[config.mk]
export PLATFORM = ihp-sg13g2
export DESIGN_NAME = load_store_unit_flat
export DESIGN_NICKNAME = d
export VERILOG_FILES = /design/src/rtl/load_store_unit_if.sv /design/src/rtl/load_store_unit.sv /design/src/flat_wrapper.sv
export SDC_FILE = /design/constraint.sdc
export NUM_CORES = 1
export LEC_CHECK = 0
export ABC_AREA = 1
export BUFFER_PORTS_ARGS = -buffer_cell sg13g2_buf_2
export CAP_MARGIN = 30
export CORE_ASPECT_RATIO = 0.7
export CORE_UTILIZATION = 45
export DETAILED_ROUTE_END_ITERATION = 8
export GPL_TIMING_DRIVEN = 0
export MAX_ROUTING_LAYER = Metal4
export PLACE_DENSITY = 0.83
export SLEW_MARGIN = 30
export SYNTH_ARGS = -nofsm -noshare
export SYNTH_HDL_FRONTEND = slang
export SYNTH_SLANG_ARGS = --single-unit
[constraint.sdc]
create_clock -name clk -period 1.4 [get_ports clk]
set_input_delay 0.21 -clock clk [delete_from_list [all_inputs] [get_ports clk]]
set_output_delay 0.21 -clock clk [all_outputs]
set_load 0.03 [all_outputs]
[src/rtl/load_store_unit_if.sv]
// Data-memory port of the load/store unit: single-outstanding req/ack with byte enables.
interface load_store_unit_if #(
    parameter int unsigned ADDR_W = 32
);
    logic              mem_req;
    logic              mem_we;
    logic [ADDR_W-1:0] mem_addr;
    logic [3:0]        mem_be;
    logic [31:0]       mem_wdata;
    logic [31:0]       mem_rdata;
    logic              mem_ack;

    modport master (
        output mem_req, mem_we, mem_addr, mem_be, mem_wdata,
        input  mem_rdata, mem_ack
    );

    modport slave (
        input  mem_req, mem_we, mem_addr, mem_be, mem_wdata,
        output mem_rdata, mem_ack
    );
endinterface

[src/rtl/load_store_unit.sv]
// Memory-access stage: byte/halfword/word loads and stores over a single-outstanding
// req/ack port, with a one-cycle write-back strobe. ADDR_W must lie in 3..32.
module load_store_unit #(
    parameter int unsigned ADDR_W = 32
) (
    input  logic                     clk,
    input  logic                     rst,
    input  logic                     in_valid,
    input  logic [5:0]               opcode,
    input  logic [31:0]              alu_rslt,
    input  logic [31:0]              st_data,
    load_store_unit_if.master        mem,
    output logic                     busy,
    output logic                     out_valid,
    output logic [31:0]              out_data,
    output logic                     misalign
);
    localparam logic [1:0] IDLE   = 2'd0;
    localparam logic [1:0] ACCESS = 2'd1;
    localparam logic [1:0] RESP   = 2'd2;

    localparam logic [5:0] OP_LB  = 6'h20;
    localparam logic [5:0] OP_LH  = 6'h21;
    localparam logic [5:0] OP_LW  = 6'h23;
    localparam logic [5:0] OP_LBU = 6'h24;
    localparam logic [5:0] OP_LHU = 6'h25;
    localparam logic [5:0] OP_SB  = 6'h28;
    localparam logic [5:0] OP_SH  = 6'h29;
    localparam logic [5:0] OP_SW  = 6'h2B;

    logic [1:0]        state_q;
    logic [5:0]        op_q;
    logic [1:0]        off_q;
    logic              we_q;
    logic [ADDR_W-1:0] addr_q;
    logic [3:0]        be_q;
    logic [31:0]       wdata_q;
    logic [31:0]       out_data_q;
    logic              misalign_q;

    logic [1:0]  off;
    logic        is_load;
    logic        is_store;
    logic        bad_align;
    logic [3:0]  be_in;
    logic [31:0] wdata_in;

    assign off = alu_rslt[1:0];

    always_comb begin
        is_load   = 1'b0;
        is_store  = 1'b0;
        bad_align = 1'b0;
        be_in     = 4'b1111;
        wdata_in  = st_data;
        case (opcode)
            OP_LB, OP_LBU: is_load = 1'b1;
            OP_LH, OP_LHU: begin
                is_load   = 1'b1;
                bad_align = off[0];
            end
            OP_LW: begin
                is_load   = 1'b1;
                bad_align = |off;
            end
            OP_SB: begin
                is_store = 1'b1;
                be_in    = 4'b0001 << off;
                wdata_in = {4{st_data[7:0]}};
            end
            OP_SH: begin
                is_store  = 1'b1;
                bad_align = off[0];
                be_in     = 4'b0011 << off;
                wdata_in  = {2{st_data[15:0]}};
            end
            OP_SW: begin
                is_store  = 1'b1;
                bad_align = |off;
            end
            default: ;
        endcase
    end

    // Lane extraction uses only the latched offset/opcode; rdata is sampled in the ack cycle.
    logic [31:0] rd_shift;
    logic [15:0] rd_half;
    logic [31:0] load_val;

    assign rd_shift = mem.mem_rdata >> {off_q, 3'b000};
    assign rd_half  = off_q[1] ? mem.mem_rdata[31:16] : mem.mem_rdata[15:0];

    always_comb begin
        load_val = mem.mem_rdata;
        case (op_q)
            OP_LB:   load_val = {{24{rd_shift[7]}}, rd_shift[7:0]};
            OP_LBU:  load_val = {24'h0, rd_shift[7:0]};
            OP_LH:   load_val = {{16{rd_half[15]}}, rd_half};
            OP_LHU:  load_val = {16'h0, rd_half};
            default: load_val = mem.mem_rdata;
        endcase
    end

    always_ff @(posedge clk) begin
        if (rst) begin
            state_q    <= IDLE;
            op_q       <= 6'h0;
            off_q      <= 2'b00;
            we_q       <= 1'b0;
            addr_q     <= '0;
            be_q       <= 4'h0;
            wdata_q    <= 32'h0;
            out_data_q <= 32'h0;
            misalign_q <= 1'b0;
        end else begin
            case (state_q)
                IDLE: begin
                    if (in_valid) begin
                        if (!(is_load || is_store)) begin
                            out_data_q <= alu_rslt;
                            misalign_q <= 1'b0;
                            state_q    <= RESP;
                        end else if (bad_align) begin
                            out_data_q <= 32'h0;
                            misalign_q <= 1'b1;
                            state_q    <= RESP;
                        end else begin
                            op_q    <= opcode;
                            off_q   <= off;
                            we_q    <= is_store;
                            addr_q  <= {alu_rslt[ADDR_W-1:2], 2'b00};
                            be_q    <= be_in;
                            wdata_q <= wdata_in;
                            state_q <= ACCESS;
                        end
                    end
                end
                ACCESS: begin
                    if (mem.mem_ack) begin
                        out_data_q <= we_q ? 32'h0 : load_val;
                        misalign_q <= 1'b0;
                        state_q    <= RESP;
                    end
                end
                RESP:    state_q <= IDLE;
                default: state_q <= IDLE;
            endcase
        end
    end

    assign mem.mem_req   = (state_q == ACCESS);
    assign mem.mem_we    = we_q;
    assign mem.mem_addr  = addr_q;
    assign mem.mem_be    = be_q;
    assign mem.mem_wdata = wdata_q;
    assign busy          = (state_q != IDLE);
    assign out_valid     = (state_q == RESP);
    assign out_data      = out_data_q;
    assign misalign      = misalign_q;
endmodule

[src/flat_wrapper.sv]
// flat-port wrapper written by rule: the top's interface ports become plain ports
module load_store_unit_flat 
#(
    parameter int unsigned ADDR_W = 32
)
  (clk, rst, in_valid, opcode, alu_rslt, st_data, busy, out_valid, out_data, misalign, mem_mem_req, mem_mem_we, mem_mem_addr, mem_mem_be, mem_mem_wdata, mem_mem_rdata, mem_mem_ack);
  load_store_unit_if #(.ADDR_W(ADDR_W)) mem_i ();
  input  logic clk;
  input  logic rst;
  input  logic in_valid;
  input  logic [5:0] opcode;
  input  logic [31:0] alu_rslt;
  input  logic [31:0] st_data;
  output logic busy;
  output logic out_valid;
  output logic [31:0] out_data;
  output logic misalign;
  output wire logic [$bits(mem_i.mem_req)-1:0] mem_mem_req;
  output wire logic [$bits(mem_i.mem_we)-1:0] mem_mem_we;
  output wire logic [$bits(mem_i.mem_addr)-1:0] mem_mem_addr;
  output wire logic [$bits(mem_i.mem_be)-1:0] mem_mem_be;
  output wire logic [$bits(mem_i.mem_wdata)-1:0] mem_mem_wdata;
  input wire logic [$bits(mem_i.mem_rdata)-1:0] mem_mem_rdata;
  input wire logic [$bits(mem_i.mem_ack)-1:0] mem_mem_ack;
  assign mem_mem_req = mem_i.mem_req;
  assign mem_mem_we = mem_i.mem_we;
  assign mem_mem_addr = mem_i.mem_addr;
  assign mem_mem_be = mem_i.mem_be;
  assign mem_mem_wdata = mem_i.mem_wdata;
  assign mem_i.mem_rdata = mem_mem_rdata;
  assign mem_i.mem_ack = mem_mem_ack;
  load_store_unit #(.ADDR_W(ADDR_W)) u_core (.clk(clk), .rst(rst), .in_valid(in_valid), .opcode(opcode), .alu_rslt(alu_rslt), .st_data(st_data), .mem(mem_i), .busy(busy), .out_valid(out_valid), .out_data(out_data), .misalign(misalign));
endmodule
[ihp-sg13g2_excerpts/config.mk]
# Excerpt of ihp-sg13g2/config.mk
# The design's config.mk overrides what is set with ?=.
export DONT_USE_CELLS += \
sg13g2_lgcp_1 \
sg13g2_sighold \
sg13g2_slgcp_1 \
sg13g2_dfrbp_2
export CORE_MARGIN ?= 17.5
export PLACE_DENSITY ?= 0.65
export MIN_ROUTING_LAYER    ?= Metal2
export MAX_ROUTING_LAYER    ?= Metal5
[ihp-sg13g2_excerpts/tech.lef]
# Excerpt of ihp-sg13g2/lef/sg13g2_tech.lef
LAYER Metal1
  TYPE ROUTING ;
  DIRECTION HORIZONTAL ;
  PITCH 0.42 ;
  WIDTH 0.16 ;
END Metal1
LAYER Metal2
  TYPE ROUTING ;
  DIRECTION VERTICAL ;
  PITCH 0.48 ;
  WIDTH 0.20 ;
END Metal2
LAYER Metal3
  TYPE ROUTING ;
  DIRECTION HORIZONTAL ;
  PITCH 0.42 ;
  WIDTH 0.20 ;
END Metal3
LAYER Metal4
  TYPE ROUTING ;
  DIRECTION VERTICAL ;
  PITCH 0.48 ;
  WIDTH 0.20 ;
END Metal4
LAYER Metal5
  TYPE ROUTING ;
  DIRECTION HORIZONTAL ;
  PITCH 0.42 ;
  WIDTH 0.20 ;
END Metal5
# Excerpt of ihp-sg13g2/lef/sg13g2_stdcell.lef
SITE CoreSite
  CLASS CORE ;
  SIZE 0.48 BY 3.78 ;
END CoreSite
[ihp-sg13g2_excerpts/setRC.tcl]
# Excerpt of ihp-sg13g2/setRC.tcl
# kohm/um and pF/um, for estimates until the routed wires are extracted.
set_layer_rc -layer Metal2 -resistance 2.53519E-03 -capacitance 1.69121E-04
set_layer_rc -layer Metal3 -resistance 1.54329E-03 -capacitance 1.82832E-04
set_layer_rc -layer Metal4 -resistance 6.31424E-04 -capacitance 1.66454E-04
set_layer_rc -layer Metal5 -resistance 6.84051E-04 -capacitance 8.57431E-05
set_wire_rc -signal -resistance 2.07259E-03 -capacitance 1.73072E-04
set_wire_rc -clock -resistance 2.48603E-03 -capacitance 1.44812E-04
[ihp-sg13g2_excerpts/cells.lib]
/* Parts of the Liberty data used for synthesis and timing (excerpt, values as in the source). It
   holds, for a selection of cell families, the type with the most instances after synthesis. It
   also covers part of the worst setup path after synthesis. Delay tables are given for some arcs of
   that path. Further tables are examples, with their first few index points only. Everything else
   is left out. */
/* ihp-sg13g2/lib/sg13g2_stdcell_typ_1p20V_25C.lib */
library (sg13g2_stdcell_typ_1p20V_25C) {
  delay_model : table_lookup;
  capacitive_load_unit (1,pf);
  leakage_power_unit : "1pW";
  time_unit : "1ns";
  voltage_unit : "1V";
  nom_temperature : 25;
  nom_voltage : 1.2;
  operating_conditions (sg13g2_stdcell_typ_1p20V_25C) {
    process : 1;
    temperature : 25;
    voltage : 1.2;
  }
  power_lut_template (POWER_7x7ds1) {
    variable_1 : input_transition_time;
    variable_2 : total_output_net_capacitance;
  }
  lu_table_template (TIMING_DELAY_7x7ds1) {
    variable_1 : input_net_transition;
    variable_2 : total_output_net_capacitance;
  }
  power_lut_template (passive_POWER_7x1ds1) {
    variable_1 : input_transition_time;
  }
  cell (sg13g2_a21oi_1) {
    area : 9.072;
    cell_leakage_power : 114.477;
    pin (Y) {
      direction : "output";
      function : "!((A1*A2)+B1)";
      internal_power () {
        related_pin : "B1";
        rise_power (POWER_7x7ds1) {
          index_1 ("0.0186, 0.0966");
          index_2 ("0.001, 0.0234, 0.039");
          values ( \
            "0.00220478, 0.00264468, 0.0026041", \
            "0.00214634, 0.00240001, 0.00244723" \
          );
        }
      }
    }
    pin (A1) {
      direction : "input";
      capacitance : 0.00301392;
    }
    pin (A2) {
      direction : "input";
      capacitance : 0.00304949;
    }
    pin (B1) {
      direction : "input";
      capacitance : 0.00287829;
    }
  }
  cell (sg13g2_dfrbpq_1) {
    area : 48.9888;
    cell_leakage_power : 510.516;
    pin (Q) {
      direction : "output";
      function : "IQ";
      timing () {
        related_pin : "CLK";
        timing_sense : non_unate;
        timing_type : rising_edge;
        cell_rise (TIMING_DELAY_7x7ds1) {
          index_1 ("0.0186, 0.0966, 0.174, 0.3294, 0.6408, 1.263, 2.5074");
          index_2 ("0.001, 0.0234, 0.039, 0.0648, 0.108, 0.18, 0.3");
          values ( \
            "0.156312, 0.221556, 0.264872, 0.336742, 0.456284, 0.655461, 0.98727", \
            "0.193883, 0.259702, 0.303134, 0.374646, 0.494267, 0.693571, 1.02603", \
            "0.219552, 0.28525, 0.328671, 0.400172, 0.519756, 0.718981, 1.05283", \
            "0.258003, 0.323679, 0.367198, 0.438686, 0.558207, 0.75734, 1.0894", \
            "0.313349, 0.378983, 0.422406, 0.494019, 0.613563, 0.812697, 1.14462", \
            "0.389671, 0.455303, 0.498808, 0.570266, 0.689911, 0.889149, 1.22102", \
            "0.492522, 0.55849, 0.601935, 0.673454, 0.793027, 0.992345, 1.32417" \
          );
        }
      }
    }
    pin (CLK) {
      direction : "input";
      capacitance : 0.00276968;
      internal_power () {
        rise_power (passive_POWER_7x1ds1) {
          index_1 ("0.0186, 0.0966");
          values ( \
            "0.0110468, 0.0106605" \
          );
        }
      }
    }
    pin (D) {
      direction : "input";
      capacitance : 0.00141962;
    }
    pin (RESET_B) {
      direction : "input";
      capacitance : 0.00508666;
    }
    ff (IQ,IQN) {
      clear : "RESET_B'";
      clocked_on : "CLK";
      next_state : "D";
    }
  }
  cell (sg13g2_nand2_1) {
    area : 7.2576;
    cell_leakage_power : 81.2456;
    pin (Y) {
      direction : "output";
      function : "!(A*B)";
    }
    pin (A) {
      direction : "input";
      capacitance : 0.00288593;
    }
    pin (B) {
      direction : "input";
      capacitance : 0.00297812;
    }
  }
  cell (sg13g2_nor3_1) {
    area : 9.072;
    pin (Y) {
      direction : "output";
      function : "!(A+B+C)";
      timing () {
        related_pin : "B";
        timing_sense : negative_unate;
        timing_type : combinational;
        cell_rise (TIMING_DELAY_7x7ds1) {
          index_1 ("0.0186, 0.0966, 0.174, 0.3294, 0.6408, 1.263, 2.5074");
          index_2 ("0.001, 0.0234, 0.039, 0.0648, 0.108, 0.18, 0.3");
          values ( \
            "0.0713288, 0.270165, 0.406929, 0.632144, 1.00944, 1.63824, 2.68612", \
            "0.0964829, 0.298894, 0.436026, 0.66196, 1.03993, 1.66866, 2.71678", \
            "0.112423, 0.325133, 0.462346, 0.688677, 1.06671, 1.69619, 2.74478", \
            "0.133441, 0.375226, 0.51581, 0.743072, 1.12124, 1.75103, 2.80035", \
            "0.161297, 0.45986, 0.614888, 0.851935, 1.23404, 1.86441, 2.91316", \
            "0.203621, 0.587076, 0.772111, 1.03961, 1.44614, 2.08793, 3.13766", \
            "0.268895, 0.768212, 1.00489, 1.33168, 1.80298, 2.50073, 3.58586" \
          );
        }
      }
    }
    pin (A) {
      direction : "input";
      capacitance : 0.00301098;
    }
    pin (B) {
      direction : "input";
      capacitance : 0.00302226;
    }
    pin (C) {
      direction : "input";
      capacitance : 0.00289876;
    }
  }
}
# Yosys cells after proc, flatten, opt, wreduce, memory -nomap -nowiden
# Index checks and enable logic that the tools add are counted.
# op_classes
n_eq_ne,17
n_shift,3
mux,23
n_bitwise,1
n_reduce_logical,12
# ops
operator,count
32-bit 2-to-1 mux,5
32-bit one-hot mux with 2 select lines,2
32-bit one-hot mux with 4 select lines,1
"6-bit == test, second input constant",12
32-bit by 5-bit right shift with 8-bit output,1
16-bit 2-to-1 mux,1
2-bit 2-to-1 mux,4
4-bit one-hot mux with 2 select lines,1
4-bit AND reduction,2
1-bit 2-to-1 mux,6
3-bit OR reduction,2
5-bit OR reduction,1
1-bit one-hot mux with 2 select lines,2
2-bit one-hot mux with 2 select lines,1
2-bit nonzero test,2
2-bit OR reduction,2
"1-bit by 2-bit << shifter with 4-bit output, first input constant",1
"2-bit by 2-bit << shifter with 4-bit output, first input constant",1
"3-bit by 2-bit inequality test with 1-bit output, second input constant",1
"2-bit by 1-bit == test with 1-bit output, second input constant",1
"2-bit == test, second input constant",1
2-bit zero test,1
"2-bit by 1-bit inequality test with 1-bit output, second input constant",1
"2-bit inequality test, second input constant",1
other kinds (3),3
# word_totals
register_bits,110
input_bits,106
output_inout_bits,105
wordCells,65

# Logic depth before layout (Yosys ltp)
# depth
word_depth,7
ltp_mapped,13
mapped_depth_nobuf,10

# Worst setup path after synthesis
# No wires, ideal clock.
# synth_timing
kind,register to register
startpoint,reg u_core.state_q[1]
endpoint,"reg u_core.out_data_q[12], in the netlist u_core.out_data[12]"
setup_ns,0.119
arrival_time_ns,1.102
required_time_ns,1.281
setup_slack_ns,0.179
path_stages_with_launch,12
n_path_buf,4
synth_period_minus_slack_ns,1.221
path_cell_list,dfrbpq_1 > inv_4 > nand2_1 > buf_4 > inv_2 > a22oi_1 > buf_2 > nand3_1 > buf_8 > buf_8 > nor3_1 > nor2_1
# synth_via
elab_chain_len,3
elab_cells_between_ends,8
classes_between,eq/ne: 4; mux: 1; reduce/logical: 3
# synth_lines
item,line,rtl
start: declaration,load_store_unit.sv:31,logic [1:0] state_q;
start signal: assignment,load_store_unit.sv:106,state_q <= IDLE;
start signal: assignment,load_store_unit.sv:122,state_q <= RESP;
start signal: assignment,load_store_unit.sv:126,state_q <= RESP;
2-bit by 1-bit == test with 1-bit output (*),-,
net mem_mem_req,flat_wrapper.sv:18,output wire logic [$bits(mem_i.mem_req)-1:0] mem_mem_req;
2-bit by 1-bit inequality test with 1-bit output (no line) or 2-bit nonzero test (tied branches),-,
4-bit AND reduction (no line),-,
end signal: assignment,load_store_unit.sv:120,out_data_q <= alu_rslt;
end signal: assignment,load_store_unit.sv:140,out_data_q <= we_q ? 32'h0 : load_val;
end: declaration,load_store_unit.sv:38,logic [31:0] out_data_q;
# The timed path passes the listed nets; every way through them passes the cells marked *.
# A chain may end at the register's enable or synchronous reset.

# Worst setup path after layout
# layout_timing
startpoint,in opcode[5]
endpoint,"reg u_core.out_data_q[19], in the netlist u_core.out_data[19]"
# layout_via
elab_chain_len,7
elab_cells_between_ends,21
classes_between,eq/ne: 9; mux: 6; reduce/logical: 6
# layout_lines
item,line,rtl
start: declaration,flat_wrapper.sv:11,input logic [5:0] opcode;
6-bit == test,load_store_unit.sv:56,case (opcode)
5-bit OR reduction (no line) or 3-bit OR reduction (tied branches),-,
1-bit 2-to-1 mux,load_store_unit.sv:56,
1-bit logical OR,load_store_unit.sv:119,if (!(is_load || is_store)) begin
32-bit 2-to-1 mux,load_store_unit.sv:119,
32-bit 2-to-1 mux,load_store_unit.sv:118,if (in_valid) begin
32-bit one-hot mux with 2 select lines,load_store_unit.sv:116,case (state_q)
# Several ways; a longest one is shown, not always the timed one. The select of a mux whose other input is x is not followed.

# The excerpt's cells in the synthesized netlist
# synth_cells_by_type
cell,count,area_um2
nand2_1,124,899.9
a21oi_1,111,1007.0
dfrbpq_1,110,5388.8
nor3_1,9,81.6
types not in the excerpt (21),475,4109.3
total,829,11486.7

# Worst setup path after synthesis, arc by arc
# No wires, ideal clock.
# synth_launch
kind,register to register
launch_clock_arrival_ns,0.0000
# synth_path_arcs
cell,pins,edges,input_transition_ns,load_pF,cell_delay_ns
dfrbpq_1,CLK to Q,rise to rise,0.0000,0.0144,0.1863
inv_4,A to Y,rise to fall,0.0686,0.0284,0.0486
nand2_1,A to Y,fall to rise,0.0359,0.0039,0.0362
buf_4,A to X,rise to rise,0.0328,0.0326,0.1043
inv_2,A to Y,rise to fall,0.0495,0.0416,0.0823
a22oi_1,B2 to Y,fall to rise,0.0725,0.0027,0.0783
buf_2,A to X,rise to rise,0.0633,0.0276,0.1186
nand3_1,C to Y,rise to fall,0.0678,0.0084,0.1194
buf_8,A to X,fall to fall,0.0967,0.0421,0.1150
buf_8,A to X,fall to fall,0.0336,0.0301,0.0804
nor3_1,B to Y,fall to rise,0.0273,0.0030,0.0918
nor2_1,B to Y,rise to fall,0.0815,0.0014,0.0404
# synth_path_end
arrival_time_ns,1.1017
required_time_ns,1.2805
setup_slack_ns,0.1788

==> impl.org <==
** Setup path
- Grouping stages by cell kind, the critical path spends the most delay in buffers and inverters.
- STA classifies the critical path startpoint as an input pin.
- The worst setup path is captured at a register.
- Count of buffer and inverter cells on the critical path :: 9
- Along the worst path, the maximum fanout reaches 8.
- STA puts the critical path data required time at approximately 1.6 ns.
- R2R setup slack :: ~0.060 ns
- At the worst endpoint, the arrival time is 1.54 ns.
- The critical path goes through buf_2 -> inv_2 -> nor2_2 -> buf_1 -> buf_2 -> and2_1 -> nand2_2 -> nand3_1 -> buf_4 -> buf_8 -> nand3_1 -> buf_8 -> buf_8 -> buf_8 -> nand2b_1 -> nand2_2 -> nor2_2.
- Counting cells, the worst reg-to-reg path comes to 8.
- The largest individual stage delay along the critical path comes from the cell buf_8.
- Origin of the critical flop-to-flop path :: u_core.state_q[0]
- Crit path largest cell delay :: 0.14 ns
- The worst register-to-register path ends at u_core.mem.mem_addr[26].
- Counting stages on the worst path, the most repeated cell is buf_8.
- Crit path kind :: input pin to register

** Power and ir drop
- Leak pwr :: between 0.6 and 0.7 uW
- Power density over the cells :: 542.0 nW/um2
- Worst ir drop on vdd :: 0.01644 V

** Detailed routing
- Detailed-route wire length per cell :: 27.21 um
- Pre-antenna DRT Iters :: 5
- Total Routed Length :: 34010 um
- Number of vias per cell :: 5.601
- For this block, the initial DRC count from the detailed router was approximately 450.
- The routed layout has 7001 vias.
- Drt drc :: 0
- The detail route stage leaves a number of antenna-violating nets equal to 0.

** Flow run
- # Max-Cap Violations :: 0

** Die
- For this design the top-level I/O count stands at 211.
- Die boundary width :: approximately 230 um
- Number of tap cells added at floorplan :: 0
- Placement row count :: 34
- Once the floorplan was initialized, standard cells occupied a little under half of the core.
- The die is 168.7 um tall.
- The floorplan step defined a die boundary enclosing 38110 um2.
- Area of the core :: around 24000 um2

** Clock tree
- Library cell used as clock root buffer :: buf_8
- The clock passes through at most 2 buffers.
- Hold-fix buffers at CTS :: 0
- CTS saw 110 sinks.
- Buffers inserted during clock tree synthesis total 17.
- TritonCTS built the clock tree.
- H-tree levels :: 4
- Worst-skew pair later-pin latency :: 0.30 ns
- Clock slew seen by the registers of the worst setup and hold paths :: 0.03 ns

** STA
- Slew headroom :: 89.35%
- Tcrit/Tclk final :: 96.87%
- Static timing analysis puts the maximum clock frequency at 737.4 MHz.
- Final max-slew violation count :: 0
- Clock skew on the completed layout was measured at 0.003385 ns.
- Final setup violating endpoints :: 0
- At the pin with the least slew margin, the transition time is approximately 0.27 ns.
- Minimum period implied by the final worst setup slack :: 1.356 ns
- Number of max-fanout violations in the final report :: 1
- Adding up every negative setup slack in the final design gives 0 ns.
- Post-route worst hold slack :: 0.09660 ns
- Final hold viol count :: 0

** Yosys
- Among all flip-flop cells after synthesis, the most frequent one is dfrbpq_1.
- Post-synthesis cell count :: roughly 830
- Cell Area, Synth :: 11490 um2
- Most numerous cell in the Yosys netlist :: nand2_1
- Area share of the leading cell type in the synthesized netlist :: 46.91%
- Most frequent cells after synthesis :: 124 x nand2_1, 111 x a21oi_1, 110 x dfrbpq_1, 95 x o21ai_1, 83 x nor2_1
- For this run, the register share of the synthesized area comes to a little under half.
- Distinct cells, synth :: 25
- After synthesis the netlist holds a flip-flop and latch count of 110.
- For this run, the number of Yosys warnings is 1.
- Summed over all instances, the cell type with the most area after synthesis is dfrbpq_1.
- In this run the mean area of a mapped cell was around 14 um2.
- Ranking of synthesized cells by area :: dfrbpq_1 47%, a21oi_1 8.8%, nand2_1 7.8%

** Global routing
- Pin count of the biggest net entering global routing :: 17
- Overall global routing resource usage :: 16.07%
- The initial antenna violation count came to 0.
- The first global-routing pass estimated 49770 um of wire.
- The number of global-route vias before repair is about 7000.
- For this run the aggregate overflow at the end of global routing stands at 0.

** Worst hold path
- Worst hold stages :: 2
- Kind of path behind the tightest hold check :: input pin to register
- Hold path start :: rst
- End point of the most critical hold path :: u_core.state_q[1]

** Status
- The checks that failed: fanout limit.
- The run finished, with violations left.

** Finish
- Final nets :: 1356
- Final cell count without fillers :: 1250
- Cells with a size suffix above 1 make up 27.12% of the layout.
- Area added between synthesis and finish :: 39.66%
- 0 antenna diodes ended up in the layout.

** Placed design
- At the end of routability-driven placement, the weighted congestion stood at 0.6511.
- Port Buffers :: approximately 210
- Once detailed placement completed, the half-perimeter wirelength came to 27730 um.
- The number of placed instances, taps included, is around 1200.
-- where the power goes --
part / internal, uW / switching, uW
sequential: 4530 / 66.1
clock: 1720 / 924
combinational: 625 / 838
-- how the worst max path moves through the flow --
stage | slack (ns) | from | endpoint | cells after the start
final | 0.04 | opcode[5] | u_core.out_data[19] | 17
after global routing | -0.00004 | opcode[5] | u_core.out_data[19] | 17
after CTS | 0.0002 | u_core.state_q[1] | u_core.out_data[20] | 15
after detailed placement | -0.70 | opcode[5] | u_core.mem.mem_wdata[25] | 16
after global placement | -0.04 | opcode[5] | u_core.mem.mem_wdata[6] | 11
after floorplan | 0.18 | u_core.state_q[1] | u_core.out_data[12] | 11
-- stage by stage --
step	util, %	worst slack (ns)	area [um2]	total power, uW
floorplan	-	0.1788	12290	5400
global placement	57.83	-0.04280	14160	5833
detailed placement	59.55	-0.6983	14580	5908
CTS	64.49	0.0002199	15790	8651
global route	65.51	-0.00003852	16040	8958
finish	65.51	0.04389	16040	8696
-- logic make-up (layout without fill, tap and decap cells) --
| family | after synthesis | after routing | share of synthesized area (%) |
|---|---|---|---|
| and+or+nand+nor | 356 | 356 | 25.59 |
| AOI/OAI and AO/OA | 214 | 214 | 17.03 |
| buffers and inverters | 147 | 458 | 10.35 |
| DFF | 110 | 110 | 46.91 |
| other | 2 | 112 | 0.1264 |
-- metal layers --
layer	vias up	global-route usage (%)	wire length [um]
Metal1	3535	-	-
Metal2	3149	28.29	16590
Metal3	317	18.73	15310
Metal4	0	0.4177	2106
Metal5	-	-	0
-- flip-flops by register name (all words and copies together) (netlist names) --
register,count
u_core.state_q,2
u_core.out_data,32
u_core.off_q,2
u_core.mem.mem_we,1
u_core.misalign,1
u_core.mem.mem_addr,30
u_core.mem.mem_be,4
u_core.op_q,6
u_core.mem.mem_wdata,32
-- final cells by class --
class	count	area, um2
fill	1275	8448
sequential	110	5392
multi-input combinational	570	5048
timing repair buffer	294	2811
tie	112	812.9
clock buffer	17	749.3
buffer	60	725.8
inverter	85	493.5
clock inverter	2	10.89
-- cell usage in the layout, fill, tap and decap left out, types with 29 or more instances in the layout --
cell type,Yosys,final
dfrbpq_1,110,108
buf_2,14,235
nand4_1,34,34
inv_1,81,78
nand2b_1,32,32
nand2_1,124,113
a21oi_1,111,111
nor2_1,83,60
buf_1,30,90
nand3_1,29,29
o21ai_1,95,95
tiehi,1,110
-- what timing repair did --
item                                    4_1_cts  5_1_grt
endpoints found under the setup margin      100       87
pin swaps                                    12       30
setup buffers                                22       13
gates resized for setup                      55       56
No activity file was read; power rests on OpenSTA's default activity.
